<file path="config.mk">
export PLATFORM = ihp-sg13g2
export DESIGN_NAME = sr_rx_ctrl
export DESIGN_NICKNAME = d
export VERILOG_FILES = /design/src/rtl/sr_rx_ctrl.sv
export SDC_FILE = /design/constraint.sdc
export NUM_CORES = 1
export LEC_CHECK = 0
export ABC_AREA = 1
export CAP_MARGIN = 40
export CORE_MARGIN = 20
export CORE_UTILIZATION = 49
export DETAILED_ROUTE_END_ITERATION = 10
export DONT_BUFFER_PORTS = 1
export PLACE_DENSITY = 0.71
export RECOVER_POWER = 50
export SYNTH_ARGS = -nofsm -noshare
export SYNTH_HDL_FRONTEND = slang
export SYNTH_SLANG_ARGS = --single-unit
</file>
<file path="constraint.sdc">
create_clock -name clk -period 2.2 [get_ports clk]
set_input_delay 0.44 -clock clk [delete_from_list [all_inputs] [get_ports clk]]
set_output_delay 0.44 -clock clk [all_outputs]
set_load 0.01 [all_outputs]
</file>
<file path="src/rtl/sr_rx_ctrl.sv">
// sr_rx_ctrl: receive-side controller for an external serial-in/parallel-out
// shift register. It gates incoming serial bits into the shift register,
// counts bits per word, and captures each completed word into a one-deep
// output holding register with a valid/ready handshake. It also tracks
// packet framing (sop/eop), the number of words stored per packet, and
// sticky error flags.
//
// Ports:
//   clk, rst          clock and synchronous active-high reset
//   sop, eop          packet framing pulses
//   bit_strobe/bit_in serial bit stream (bit_in valid when bit_strobe)
//   shift_enable      shift command to the external shift register
//   sr_serial         serial input bit for the shift register
//   sr_parallel       shift register parallel contents
//   word_data/valid   captured word and its "unconsumed" flag
//   word_ready        consumer accepts word_data
//   word_count        words stored in the current packet
//   pkt_done          one-cycle pulse on the first IDLE cycle after a packet
//   err_overflow      sticky: word dropped because holding register was full
//   err_length        sticky: word dropped because PKT_MAX was reached
//   err_partial       sticky: eop arrived with an incomplete word
//   busy              controller is inside a packet (RECV or DONE)
module sr_rx_ctrl #(
    parameter int unsigned NUM_BITS = 8,
    parameter int unsigned PKT_MAX  = 64
) (
    input  logic                         clk,
    input  logic                         rst,
    input  logic                         sop,
    input  logic                         eop,
    input  logic                         bit_strobe,
    input  logic                         bit_in,
    output logic                         shift_enable,
    output logic                         sr_serial,
    input  logic [NUM_BITS-1:0]          sr_parallel,
    output logic [NUM_BITS-1:0]          word_data,
    output logic                         word_valid,
    input  logic                         word_ready,
    output logic [$clog2(PKT_MAX+1)-1:0] word_count,
    output logic                         pkt_done,
    output logic                         err_overflow,
    output logic                         err_length,
    output logic                         err_partial,
    output logic                         busy
);

    localparam int unsigned CW = $clog2(PKT_MAX + 1);
    localparam int unsigned BW = (NUM_BITS > 1) ? $clog2(NUM_BITS) : 1;
    localparam logic [CW-1:0] CNT_MAX  = CW'(PKT_MAX);
    localparam logic [BW-1:0] BIT_LAST = BW'(NUM_BITS - 1);

    typedef enum logic [1:0] {
        IDLE,
        RECV,
        DONE
    } state_t;

    state_t        state;
    state_t        state_next;
    logic [BW-1:0] bit_cnt;
    logic [BW-1:0] bit_cnt_post;
    logic          capture_pending;
    logic          strobe_acc;
    logic          bit_wrap;
    logic          capture_load;

    // Strobes only count while receiving; reset masks the shift command
    // combinationally so nothing reaches the shift register during rst.
    assign strobe_acc   = bit_strobe && (state == RECV);
    assign bit_wrap     = strobe_acc && (bit_cnt == BIT_LAST);
    assign shift_enable = strobe_acc && !rst;
    assign sr_serial    = bit_in;
    assign busy         = (state != IDLE);

    // Bit count after this cycle's strobe; eop is judged against this value
    // so a strobe arriving with eop is counted first.
    always_comb begin
        bit_cnt_post = bit_cnt;
        if (strobe_acc) begin
            bit_cnt_post = bit_wrap ? '0 : bit_cnt + 1'b1;
        end
    end

    // The shift register is updated by the edge ending the last strobe, so
    // sr_parallel is sampled one cycle later (the pending cycle). A strobe in
    // that cycle shifts on the same edge and cannot disturb the sample.
    assign capture_load = capture_pending && (word_count != CNT_MAX) &&
                          (!word_valid || word_ready);

    always_comb begin
        state_next = state;
        unique case (state)
            IDLE:    if (sop) state_next = RECV;
            RECV:    if (eop) state_next = DONE;
            DONE:    state_next = IDLE;
            default: state_next = IDLE;
        endcase
    end

    always_ff @(posedge clk) begin
        if (rst) begin
            state <= IDLE;
        end else begin
            state <= state_next;
        end
    end

    always_ff @(posedge clk) begin
        if (rst) begin
            bit_cnt         <= '0;
            capture_pending <= 1'b0;
            word_data       <= '0;
            word_valid      <= 1'b0;
            word_count      <= '0;
            pkt_done        <= 1'b0;
            err_overflow    <= 1'b0;
            err_length      <= 1'b0;
            err_partial     <= 1'b0;
        end else begin
            pkt_done        <= (state == DONE);
            capture_pending <= bit_wrap;
            bit_cnt         <= bit_cnt_post;

            if (capture_load) begin
                word_data  <= sr_parallel;
                word_valid <= 1'b1;
                word_count <= word_count + 1'b1;
            end else begin
                if (word_valid && word_ready) begin
                    word_valid <= 1'b0;
                end
                if (capture_pending) begin
                    // Length limit wins over overflow when both apply.
                    if (word_count == CNT_MAX) begin
                        err_length <= 1'b1;
                    end else begin
                        err_overflow <= 1'b1;
                    end
                end
            end

            if (eop && (state == RECV)) begin
                if (bit_cnt_post != '0) begin
                    err_partial <= 1'b1;
                end
                bit_cnt <= '0;
            end

            if (sop && (state == IDLE)) begin
                bit_cnt         <= '0;
                word_count      <= '0;
                capture_pending <= 1'b0;
                err_overflow    <= 1'b0;
                err_length      <= 1'b0;
                err_partial     <= 1'b0;
            end
        end
    end

endmodule

</file>
==> metrics.csv, run 1 <==
stage;metric;value;unit
run_status;status;complete, no violations;
setup_path;crit path launch type;flop;
floorplan;num tapcells;0;
drt;Metal4 WL;72;um
timing;Final setup viols;0;
timing;worst slew pin tran;0.2400;ns
timing;max-fanout violation count;0;
placement;Placement Setup Slack;0.9249;ns
global_route;initial antenna violation count;0;
power_and_ir_drop;leakage power;121.7;nW
setup_path;crit path DAT;1.29;ns
setup_path;Crit Path Category;flop to flop;
min_path;Hold Crit Depth;1;
placement;port buffer count;0;
finish;fin cells;180;
timing;fmax;815.9;MHz
floorplan;die width;110.5;um
drt;routed wire length;3858;um
global_route;wire length of the first global-routing pass;6192;um
logic_synthesis;Unique masters post-synth;25;
logic_synthesis;cell with the most instances after synthesis;dfrbpq_1;
global_route;Overflow after GRT;0;
timing;Tcrit/Tclk final;55.71;%
finish;area of the multi-input gates;963.4;um2
setup_path;Crit Reg-Reg Endpoint;word_data[3];
clock_tree;Clock Latency Late Sink;0.19;ns
floorplan;die area;12210;um2
logic_synthesis;Netlist Area Pre-Place;2437;um2
power_and_ir_drop;PD cells;319.9;nW/um2
setup_path;Req. time, crit path;2.27;ns
finish;Layout Nets;195;
setup_path;crit-path max FO;8;
floorplan;# rows;17;
finish;register area;1274;um2
setup_path;Crit. End Element;flop;
logic_synthesis;Mapped Cells;148;
drt;Initial DRC Count;60;
clock_tree;hold_buf cts;0;
min_path;Hold Path Class;flop to flop;
placement;dpl cells;173;
clock_tree;Max clock buf depth;2;
finish;filler cell count;261;
drt;post-route ant nets;0;
clock_tree;Setup Buffers After CTS;0;
drt;wl on Metal2;2022;um
finish;ratio of cells with drive above 1 in the final layout;20.56;%
floorplan;Starting Density;54.11;%
drt;Routed WL per cell;21.43;um
min_path;HP Start;state[0];
min_path;WHS Endpoint;pkt_done;
global_route;vias in the first global route;992;
clock_tree;H-tree depth;2;
logic_synthesis;share of the synthesized area in the top cell type;52.27;%
timing;Setup TNS;0;ns
logic_synthesis;synth cell count leaders;dfrbpq_1 (26), nand2_1 (22), nor2_1 (19), a21oi_1 (14), inv_1 (12);
floorplan;I/O pin total;38;
logic_synthesis;Synth area leader;dfrbpq_1;
timing;Final Hold Viols;0;
global_route;largest net degree at the start of global routing;15;
power_and_ir_drop;worst-case vdd ir drop;3.428;mV
drt;vias per std cell;5.272;
floorplan;die height;110.5;um
finish;P&R area growth vs syn;8.488;%
drt;Metal3 Wirelength;1762;um
logic_synthesis;Seq cells post-synth;26;
drt;drt pass-1 iters;4;
timing;skew final;0.002101;ns
clock_tree;clock slew at reported path FFs;0.05;ns
placement;Detailed Place HPWL;3158;um
logic_synthesis;Yosys Warn Count;1;
drt;DR vias;949;
setup_path;R2R Path Start;word_count[5];
setup_path;R2R setup slack;0.97;ns
clock_tree;Num CTS Buffers;5;
floorplan;Core ar.;4503;um2
logic_synthesis;mean area per synthesized cell;16.46;um2
job;Max Cap Violations;0;
clock_tree;cts repair resizes;0;
timing;Pins Over Slew Limit;0;
setup_path;cell count of the worst reg-to-reg path;8;
finish;Inserted Diodes;0;
logic_synthesis;top_reg_cell synth;dfrbpq_1;
global_route;Total GRT Usage;4.671;%
logic_synthesis;sequential share of the synthesized area;52.27;%
drt;drt drc;0;
timing;RSZ-0062 raised after global routing;false;
timing;relative slew slack;90.43;%
timing;crit path time final;1.226;ns
placement;GPL Wtd Cong;0.5417;
clock_tree;Clock Sink Count;26;
clock_tree;CTS tree;built;
timing;setup slack after layout;0.9744;ns
logic_synthesis;leading post-synthesis cells by cell area;dfrbpq_1 (52%), nand2_1 (6.6%), nor3_2 (6.0%);
clock_tree;clock root buffer;buf_4;
[cell usage in the layout (no fill, tap or decap), types with 2 or more instances in the layout]
cell type and n:
dfrbpq_1 26, tiehi 26, nand2_1 22, nor2_1 20, inv_1 14, a21oi_1 14
nor3_2 9, nor2_2 8, nand2_2 7, buf_4 5, nand3_1 4, inv_2 4
buf_1 4, nand2b_1 3, nor3_1 3, nand4_1 2, nor2b_1 2
[cell families after synthesis]
logic type / after synthesis / share of synthesized area [%]
simple gates: 84 / 33.28
other cells: 1 / 0.2978
xor+xnor: 2 / 1.191
flops: 26 / 52.27
buf+inv: 21 / 7.744
compound gates: 14 / 5.212
[state kept, by name, indices dropped and copies added (netlist names)]
name / count
bit_cnt: 3
capture_pending: 1
err_length: 1
err_overflow: 1
err_partial: 1
pkt_done: 1
state: 2
word_count: 7
word_data: 8
word_valid: 1
[final cells by class]
class                           instances  share of cell area [%]
Tie cell                               26                   7.138
Clock buffer                            5                   2.745
Timing Repair Buffer                    4                   1.098
Clock inverter                          2                  0.4118
Inverter                               17                   3.981
Sequential cell                        26                   48.18
Multi-Input combinational cell        100                   36.44
[stage by stage]
stage / power (mW) / hold slack, ns / util (%) / area [um2]
after CTS: 0.8525 / 0.2895 / 58.78 / 2647
final: 0.8457 / 0.2854 / 58.70 / 2644
after global placement: 0.6700 / 0.2809 / 56.93 / 2564
after detailed placement: 0.6704 / 0.2760 / 56.93 / 2564
after global routing: 0.8708 / 0.2844 / 58.70 / 2644
after floorplan: 0.6687 / 0.2625 / - / 2618
[worst max path at each step]
stage | slack, ns | endpoint | from | cells after the start
global route | 0.83 | word_data[6] | word_count[5] | 8
floorplan | 1.04 | shift_enable | rst | 2
finish | 0.97 | word_data[3] | word_count[5] | 8
detailed placement | 0.92 | word_data[7] | word_ready | 6
global placement | 0.98 | word_data[6] | word_ready | 6
CTS | 0.94 | word_data[7] | word_count[5] | 8
[critical path: stages, from the launching register on]
cell	delay, ns
dfrbpq_1	0.27
nand3b_1	0.12
nor3_2	0.05
nor2b_2	0.07
nand2_2	0.15
inv_4	0.07
buf_1	0.23
nor2_2	0.07
nor3_2	0.07
[per-layer routing]
| layer | global-route usage (%) | up-vias | part of all wire, % |
|---|---|---|---|
| Metal5 | 0 | - | 0 |
| Metal4 | 0 | 0 | 1.9 |
| Metal3 | 7.620 | 16 | 46 |
| Metal2 | 11.55 | 407 | 52 |
| Metal1 | - | 526 | - |
[where the power goes]
group          switching (mW)  internal [mW]  total [mW]
Combinational          0.0149        0.00459      0.0195
Clock                  0.0972         0.0867       0.184
Sequential            0.00155          0.641       0.642
(Power assumes the default switching activity.)
==> run 2: changes to the inputs <==
--- a/config.mk
+++ b/config.mk
@@ -5,13 +5,13 @@
 export SDC_FILE = /design/constraint.sdc
 export NUM_CORES = 1
 export LEC_CHECK = 0
-export ABC_AREA = 1
+export ABC_AREA = 0
 export CAP_MARGIN = 40
 export CORE_MARGIN = 20
 export CORE_UTILIZATION = 49
 export DETAILED_ROUTE_END_ITERATION = 10
 export DONT_BUFFER_PORTS = 1
-export PLACE_DENSITY = 0.71
+export PLACE_DENSITY = 0.73
 export RECOVER_POWER = 50
 export SYNTH_ARGS = -nofsm -noshare
 export SYNTH_HDL_FRONTEND = slang
==> constraint.sdc (replaced) <==
create_clock -name clk -period 1 [get_ports clk]
set_input_delay 0.2 -clock clk [delete_from_list [all_inputs] [get_ports clk]]
set_output_delay 0.2 -clock clk [all_outputs]
set_load 0.01 [all_outputs]
==> run 2 against run 1 <==
Net effect: critical path depth fell by 3; wire length grew 4.2%; worst hold slack lost 0.24 ns; final cell count is 1.7% lower; largest cell class unchanged; highest routed layer unchanged.
==> metrics.csv, run 2 <==
stage;metric;value;unit
run_status;status;complete, no violations;
clock_tree;Clock Latency Late Sink;0.20;ns
timing;Final Hold Viols;0;
finish;P&R area growth vs syn;14.77;%
placement;Detailed Place HPWL;3159;um
timing;relative slew slack;93.33;%
timing;Pins Over Slew Limit;0;
drt;drt drc;0;
clock_tree;clock root buffer;buf_2;
clock_tree;hold_buf cts;0;
floorplan;Core ar.;4411;um2
min_path;Hold Crit Depth;1;
floorplan;num tapcells;0;
drt;Initial DRC Count;61;
setup_path;crit path DAT;1.03;ns
placement;GPL Wtd Cong;0.5272;
finish;fin cells;177;
power_and_ir_drop;Total Power;1.781;mW
global_route;Overflow after GRT;0;
setup_path;crit-path max FO;8;
setup_path;Crit Reg-Reg Endpoint;word_data[6];
logic_synthesis;leading post-synthesis cells by cell area;dfrbpq_1 (55%), nor2b_1 (7.8%), mux2_1 (7.0%);
timing;max-fanout violation count;0;
placement;dpl cells;161;
setup_path;R2R Path Start;word_count[1];
floorplan;die width;109.0;um
finish;commonest non-fill, non-tap cell in the layout;tiehi;
logic_synthesis;top_reg_cell synth;dfrbpq_1;
setup_path;crit path launch type;flop;
power_and_ir_drop;PD cells;665.1;nW/um2
finish;Inserted Diodes;0;
drt;Routed WL per cell;22.71;um
global_route;largest net degree at the start of global routing;25;
setup_path;crit path from;word_count[1];
timing;fmax;1063;MHz
clock_tree;Max clock buf depth;2;
setup_path;R2R setup slack;0.06;ns
setup_path;Cell Chain, Critical Path;nor3_2, nand3_1, and3_1, buf_4, mux2_1;
floorplan;die height;109.0;um
clock_tree;Num CTS Buffers;5;
floorplan;I/O pin total;38;
logic_synthesis;Mapped Cells;132;
logic_synthesis;share of the synthesized area in the top cell type;54.59;%
floorplan;Starting Density;52.90;%
logic_synthesis;Yosys Warn Count;1;
clock_tree;CTS tree;built;
drt;DR vias;928;
global_route;initial antenna violation count;0;
job;Max Cap Violations;0;
timing;worst slew pin tran;0.1673;ns
drt;post-route ant nets;0;
min_path;Hold Path Class;input port to flop;
global_route;Total GRT Usage;4.704;%
power_and_ir_drop;worst-case vdd ir drop;4.305;mV
setup_path;Slowest cell on crit path;dfrbpq_2;
logic_synthesis;Seq cells post-synth;26;
drt;routed wire length;4020;um
timing;skew final;0.004768;ns
power_and_ir_drop;leakage power;115.1;nW
setup_path;Crit Path Category;flop to flop;
global_route;wire length of the first global-routing pass;6076;um
min_path;WHS Endpoint;pkt_done;
timing;crit path time final;0.9409;ns
logic_synthesis;synth cell count leaders;dfrbpq_1 (26), nor2b_1 (20), nor2_1 (18), inv_1 (9), mux2_1 (9);
timing;Setup TNS;0;ns
logic_synthesis;mean area per synthesized cell;17.68;um2
min_path;HP Start;rst;
finish;filler cell count;248;
clock_tree;clock slew at reported path FFs;0.07;ns
logic_synthesis;Netlist Area Pre-Place;2333;um2
floorplan;# rows;17;
drt;vias per std cell;5.243;
logic_synthesis;Unique masters post-synth;23;
finish;biggest regs;word_data x8, word_count x7, bit_cnt x3;
logic_synthesis;cell with the most instances after synthesis;dfrbpq_1;
clock_tree;H-tree depth;2;
logic_synthesis;sequential share of the synthesized area;54.59;%
setup_path;cell count of the worst reg-to-reg path;5;
finish;Layout Nets;192;
finish;commonest cells after routing, fill and taps aside;tiehi (26), dfrbpq_1 (22), nor2b_1 (18);
timing;Final setup viols;0;
global_route;vias in the first global route;932;
setup_path;worst path bufs/invs;1;
floorplan;die area;11880;um2
finish;Biggest register;word_data;
clock_tree;Clock Sink Count;26;
setup_path;Req. time, crit path;1.09;ns
setup_path;Critical Path Max Stage Delay;0.22;ns
placement;port buffer count;0;
drt;drt pass-1 iters;4;
setup_path;CP delay by family, top;simple AND/OR/NAND/NOR gates;
finish;ratio of cells with drive above 1 in the final layout;9.040;%
logic_synthesis;Synth area leader;dfrbpq_1;
finish;max reg flops;8;
timing;Tcrit/Tclk final;94.09;%
setup_path;Crit. End Element;flop;
run 2: metal layers:
metal / vias to the layer above / routed length, um / track usage, %
Metal1: 510 / - / -
Metal2: 398 / 2372 / 12.71
Metal3: 20 / 1575 / 6.871
Metal4: 0 / 72 / 0
Metal5: - / 0 / 0
run 2: how the worst max path moves through the flow:
stage,end,slack [ns],cells after the start
2_1_floorplan,word_count[0],0.09,5
3_3_place_gp,word_data[0],0.07,5
3_5_place_dp,word_data[6],-0.004,5
4_1_cts,shift_enable,0.008,3
5_1_grt,busy,-0.009,3
6_report,word_data[6],0.06,5
run 2: repair_timing:
item / in CTS / in global routing
hold endpoints to repair: 0 / 0
pin swaps: 1 / 1
gates resized for setup: 3 / 5
endpoints found under the setup margin: 9 / 10
setup buffers: 1 / 8
run 2: cell type report:
cell class | count | area [um2] | area share (%)
flip-flops and latches | 26 | 1281 | 47.83
multi-input cells | 90 | 954.4 | 35.64
tie cells | 26 | 188.7 | 7.046
repair buffers | 19 | 148.8 | 5.556
inverters | 9 | 48.99 | 1.829
clock buffers | 5 | 45.36 | 1.694
clock inverters | 2 | 10.89 | 0.4065
run 2: per-stage QoR:
stage          setup WS, ns  hold WS (ns)  instance area [um2]  utilization [%]
2_1_floorplan       0.08901        0.2841                 2515                -
3_3_place_gp        0.06924        0.2671                 2537            57.51
3_5_place_dp      -0.004063        0.2652                 2537            57.51
4_1_cts            0.007933       0.03840                 2607            59.11
5_1_grt           -0.008781       0.01716                 2678            60.72
6_report            0.05915       0.04173                 2678            60.72
run 2: where the power goes:
group / total, mW / switching (mW) / internal (mW)
clock: 0.313 / 0.207 / 0.107
combinational: 0.0635 / 0.0394 / 0.0241
sequential: 1.40 / 0.00381 / 1.40
total: 1.78 / 0.250 / 1.53
run 2: cell families after synthesis:
logic type	synth area share [%]
simple gates	24.18
flops	54.59
buf+inv	4.666
compound gates	3.655
xor+xnor	5.599
mux	6.998
other cells	0.3110
==> run 3: changes to the inputs <==
--- a/config.mk
+++ b/config.mk
@@ -11,6 +11,7 @@
 export CORE_UTILIZATION = 49
 export DETAILED_ROUTE_END_ITERATION = 10
 export DONT_BUFFER_PORTS = 1
+export MAX_ROUTING_LAYER = Metal4
 export PLACE_DENSITY = 0.73
 export RECOVER_POWER = 50
 export SYNTH_ARGS = -nofsm -noshare
==> run 3 against run 2 <==
Net effect: combinational power about the same; sequential share of layout area stayed put; critical path depth stayed put; design area unchanged; sequential cell count is the same; non-clock buffer count unchanged; critical path type unchanged; highest routed layer unchanged.
==> metrics.csv, run 3 (synthesis gave the netlist of run 2 again) <==
stage;metric;value;unit
finish;commonest cells after routing, fill and taps aside;tiehi (26), dfrbpq_1 (22), nor2b_1 (18);
clock_tree;H-tree depth;2;
setup_path;Slowest cell on crit path;dfrbpq_2;
global_route;Total GRT Usage;6.563;%
power_and_ir_drop;leakage power;115.1;nW
drt;Routed WL per cell;22.81;um
finish;max reg flops;8;
clock_tree;hold_buf cts;0;
clock_tree;clock root buffer;buf_2;
floorplan;num tapcells;0;
setup_path;crit path from;word_count[1];
setup_path;Crit Path Category;flop to flop;
global_route;grt peak-use layer;Metal2;
timing;relative slew slack;93.31;%
global_route;wire length of the first global-routing pass;6091;um
floorplan;Starting Density;52.90;%
setup_path;R2R setup slack;0.06;ns
placement;GPL Wtd Cong;0.6383;
setup_path;crit-path max FO;8;
job;Max Cap Violations;0;
clock_tree;Max clock buf depth;2;
drt;Initial DRC Count;60;
placement;dpl cells;161;
setup_path;cell count of the worst reg-to-reg path;5;
run_status;status;complete, no violations;
timing;skew final;0.004014;ns
floorplan;die height;109.0;um
floorplan;# rows;17;
timing;Final Hold Viols;0;
placement;Detailed Place HPWL;3159;um
finish;filler cell count;248;
drt;drt pass-1 iters;4;
finish;ratio of cells with drive above 1 in the final layout;9.040;%
floorplan;Core ar.;4411;um2
global_route;Overflow after GRT;0;
finish;fin cells;177;
min_path;HP Start;rst;
timing;Tcrit/Tclk final;94.01;%
floorplan;die width;109.0;um
global_route;largest net degree at the start of global routing;25;
finish;commonest non-fill, non-tap cell in the layout;tiehi;
clock_tree;clock slew at reported path FFs;0.07;ns
timing;crit path time final;0.9401;ns
power_and_ir_drop;PD cells;664.3;nW/um2
finish;P&R area growth vs syn;14.77;%
finish;biggest regs;word_data x8, word_count x7, bit_cnt x3;
setup_path;Crit. End Element;flop;
global_route;Metal2 GRT Util;12.71;%
floorplan;die area;11880;um2
timing;max-fanout violation count;0;
global_route;Metal4 Use GR;0;%
clock_tree;Clock Sink Count;26;
power_and_ir_drop;Total Power;1.779;mW
drt;post-route ant nets;0;
min_path;WHS Endpoint;pkt_done;
finish;Layout Nets;192;
clock_tree;Num CTS Buffers;5;
power_and_ir_drop;worst-case vdd ir drop;4.307;mV
drt;vias per std cell;5.266;
drt;DR vias;932;
finish;Biggest register;word_data;
setup_path;Req. time, crit path;1.08;ns
clock_tree;CTS tree;built;
timing;Pins Over Slew Limit;0;
setup_path;crit path DAT;1.02;ns
timing;worst slew pin tran;0.1678;ns
setup_path;Critical Path Max Stage Delay;0.22;ns
setup_path;R2R Path Start;word_count[1];
timing;Final setup viols;0;
global_route;GR Layer Usage Metal3;6.871;%
drt;drt drc;0;
placement;port buffer count;0;
clock_tree;Clock Latency Late Sink;0.20;ns
min_path;Hold Crit Depth;1;
setup_path;crit path launch type;flop;
finish;Inserted Diodes;0;
global_route;vias in the first global route;939;
min_path;Hold Path Class;input port to flop;
timing;fmax;1064;MHz
setup_path;Crit Reg-Reg Endpoint;word_data[6];
floorplan;I/O pin total;38;
setup_path;Cell Chain, Critical Path;nor3_2, nand3_1, and3_1, buf_4, mux2_1;
drt;routed wire length;4037;um
global_route;initial antenna violation count;0;
## run 3: cell counts in the layout (fill, tap and decap cells not counted)
No cell type changed its count.
## run 3: area by class of cell
cell class / instances / area, um2 / share of cell area (%)
flip-flops and latches: 26 / 1281 / 47.83
multi-input cells: 90 / 954.4 / 35.64
tie cells: 26 / 188.7 / 7.046
repair buffers: 19 / 148.8 / 5.556
inverters: 9 / 48.99 / 1.829
clock buffers: 5 / 45.36 / 1.694
clock inverters: 2 / 10.89 / 0.4065
## run 3: what timing repair did
action	in CTS	in global routing
setup buffers	1	8
pin swaps	1	1
cloned	0	0
gates resized for setup	3	5
endpoints found under the setup margin	9	10
## run 3: power breakdown
| group | internal (mW) | switching [mW] | total, mW |
|---|---|---|---|
| sequential | 1.40 | 0.00383 | 1.40 |
| clock | 0.107 | 0.204 | 0.311 |
| combinational | 0.0240 | 0.0394 | 0.0635 |
| total | 1.53 | 0.247 | 1.78 |
## run 3: layer usage
metal,up-vias,wire (um)
Metal3,17,1586
Metal4,0,70
Metal5,-,0
Metal2,405,2380
Metal1,510,-
## run 3: worst max path at each step
| stage | endpoint | cells after the start |
|---|---|---|
| finish | word_data[6] | 5 |
| global route | busy | 3 |
| CTS | shift_enable | 3 |
| detailed placement | word_data[6] | 5 |
| global placement | word_data[0] | 5 |
| floorplan | word_count[0] | 5 |
## run 3: stage by stage
step           worst slack [ns]  hold WS [ns]  instance area [um2]  util [%]  setup TNS (ns)
2_1_floorplan           0.08901        0.2841                 2515         -               0
3_5_place_dp          -0.004063        0.2652                 2537     57.51       -0.004063
4_1_cts                0.007933       0.03840                 2607     59.11               0
5_1_grt               -0.008781       0.01716                 2678     60.72       -0.008781
6_report                0.05991       0.04216                 2678     60.72               0
3_3_place_gp            0.06924        0.2671                 2537     57.51               0
## run 3: worst max-delay path, delay by kind of cell (launching register included)
| kind | cells | cell delay, ns |
|---|---|---|
| muxes | 1 | 0.14 |
| buffers and inverters | 1 | 0.11 |
| DFF | 1 | 0.22 |
| and+or+nand+nor | 3 | 0.35 |
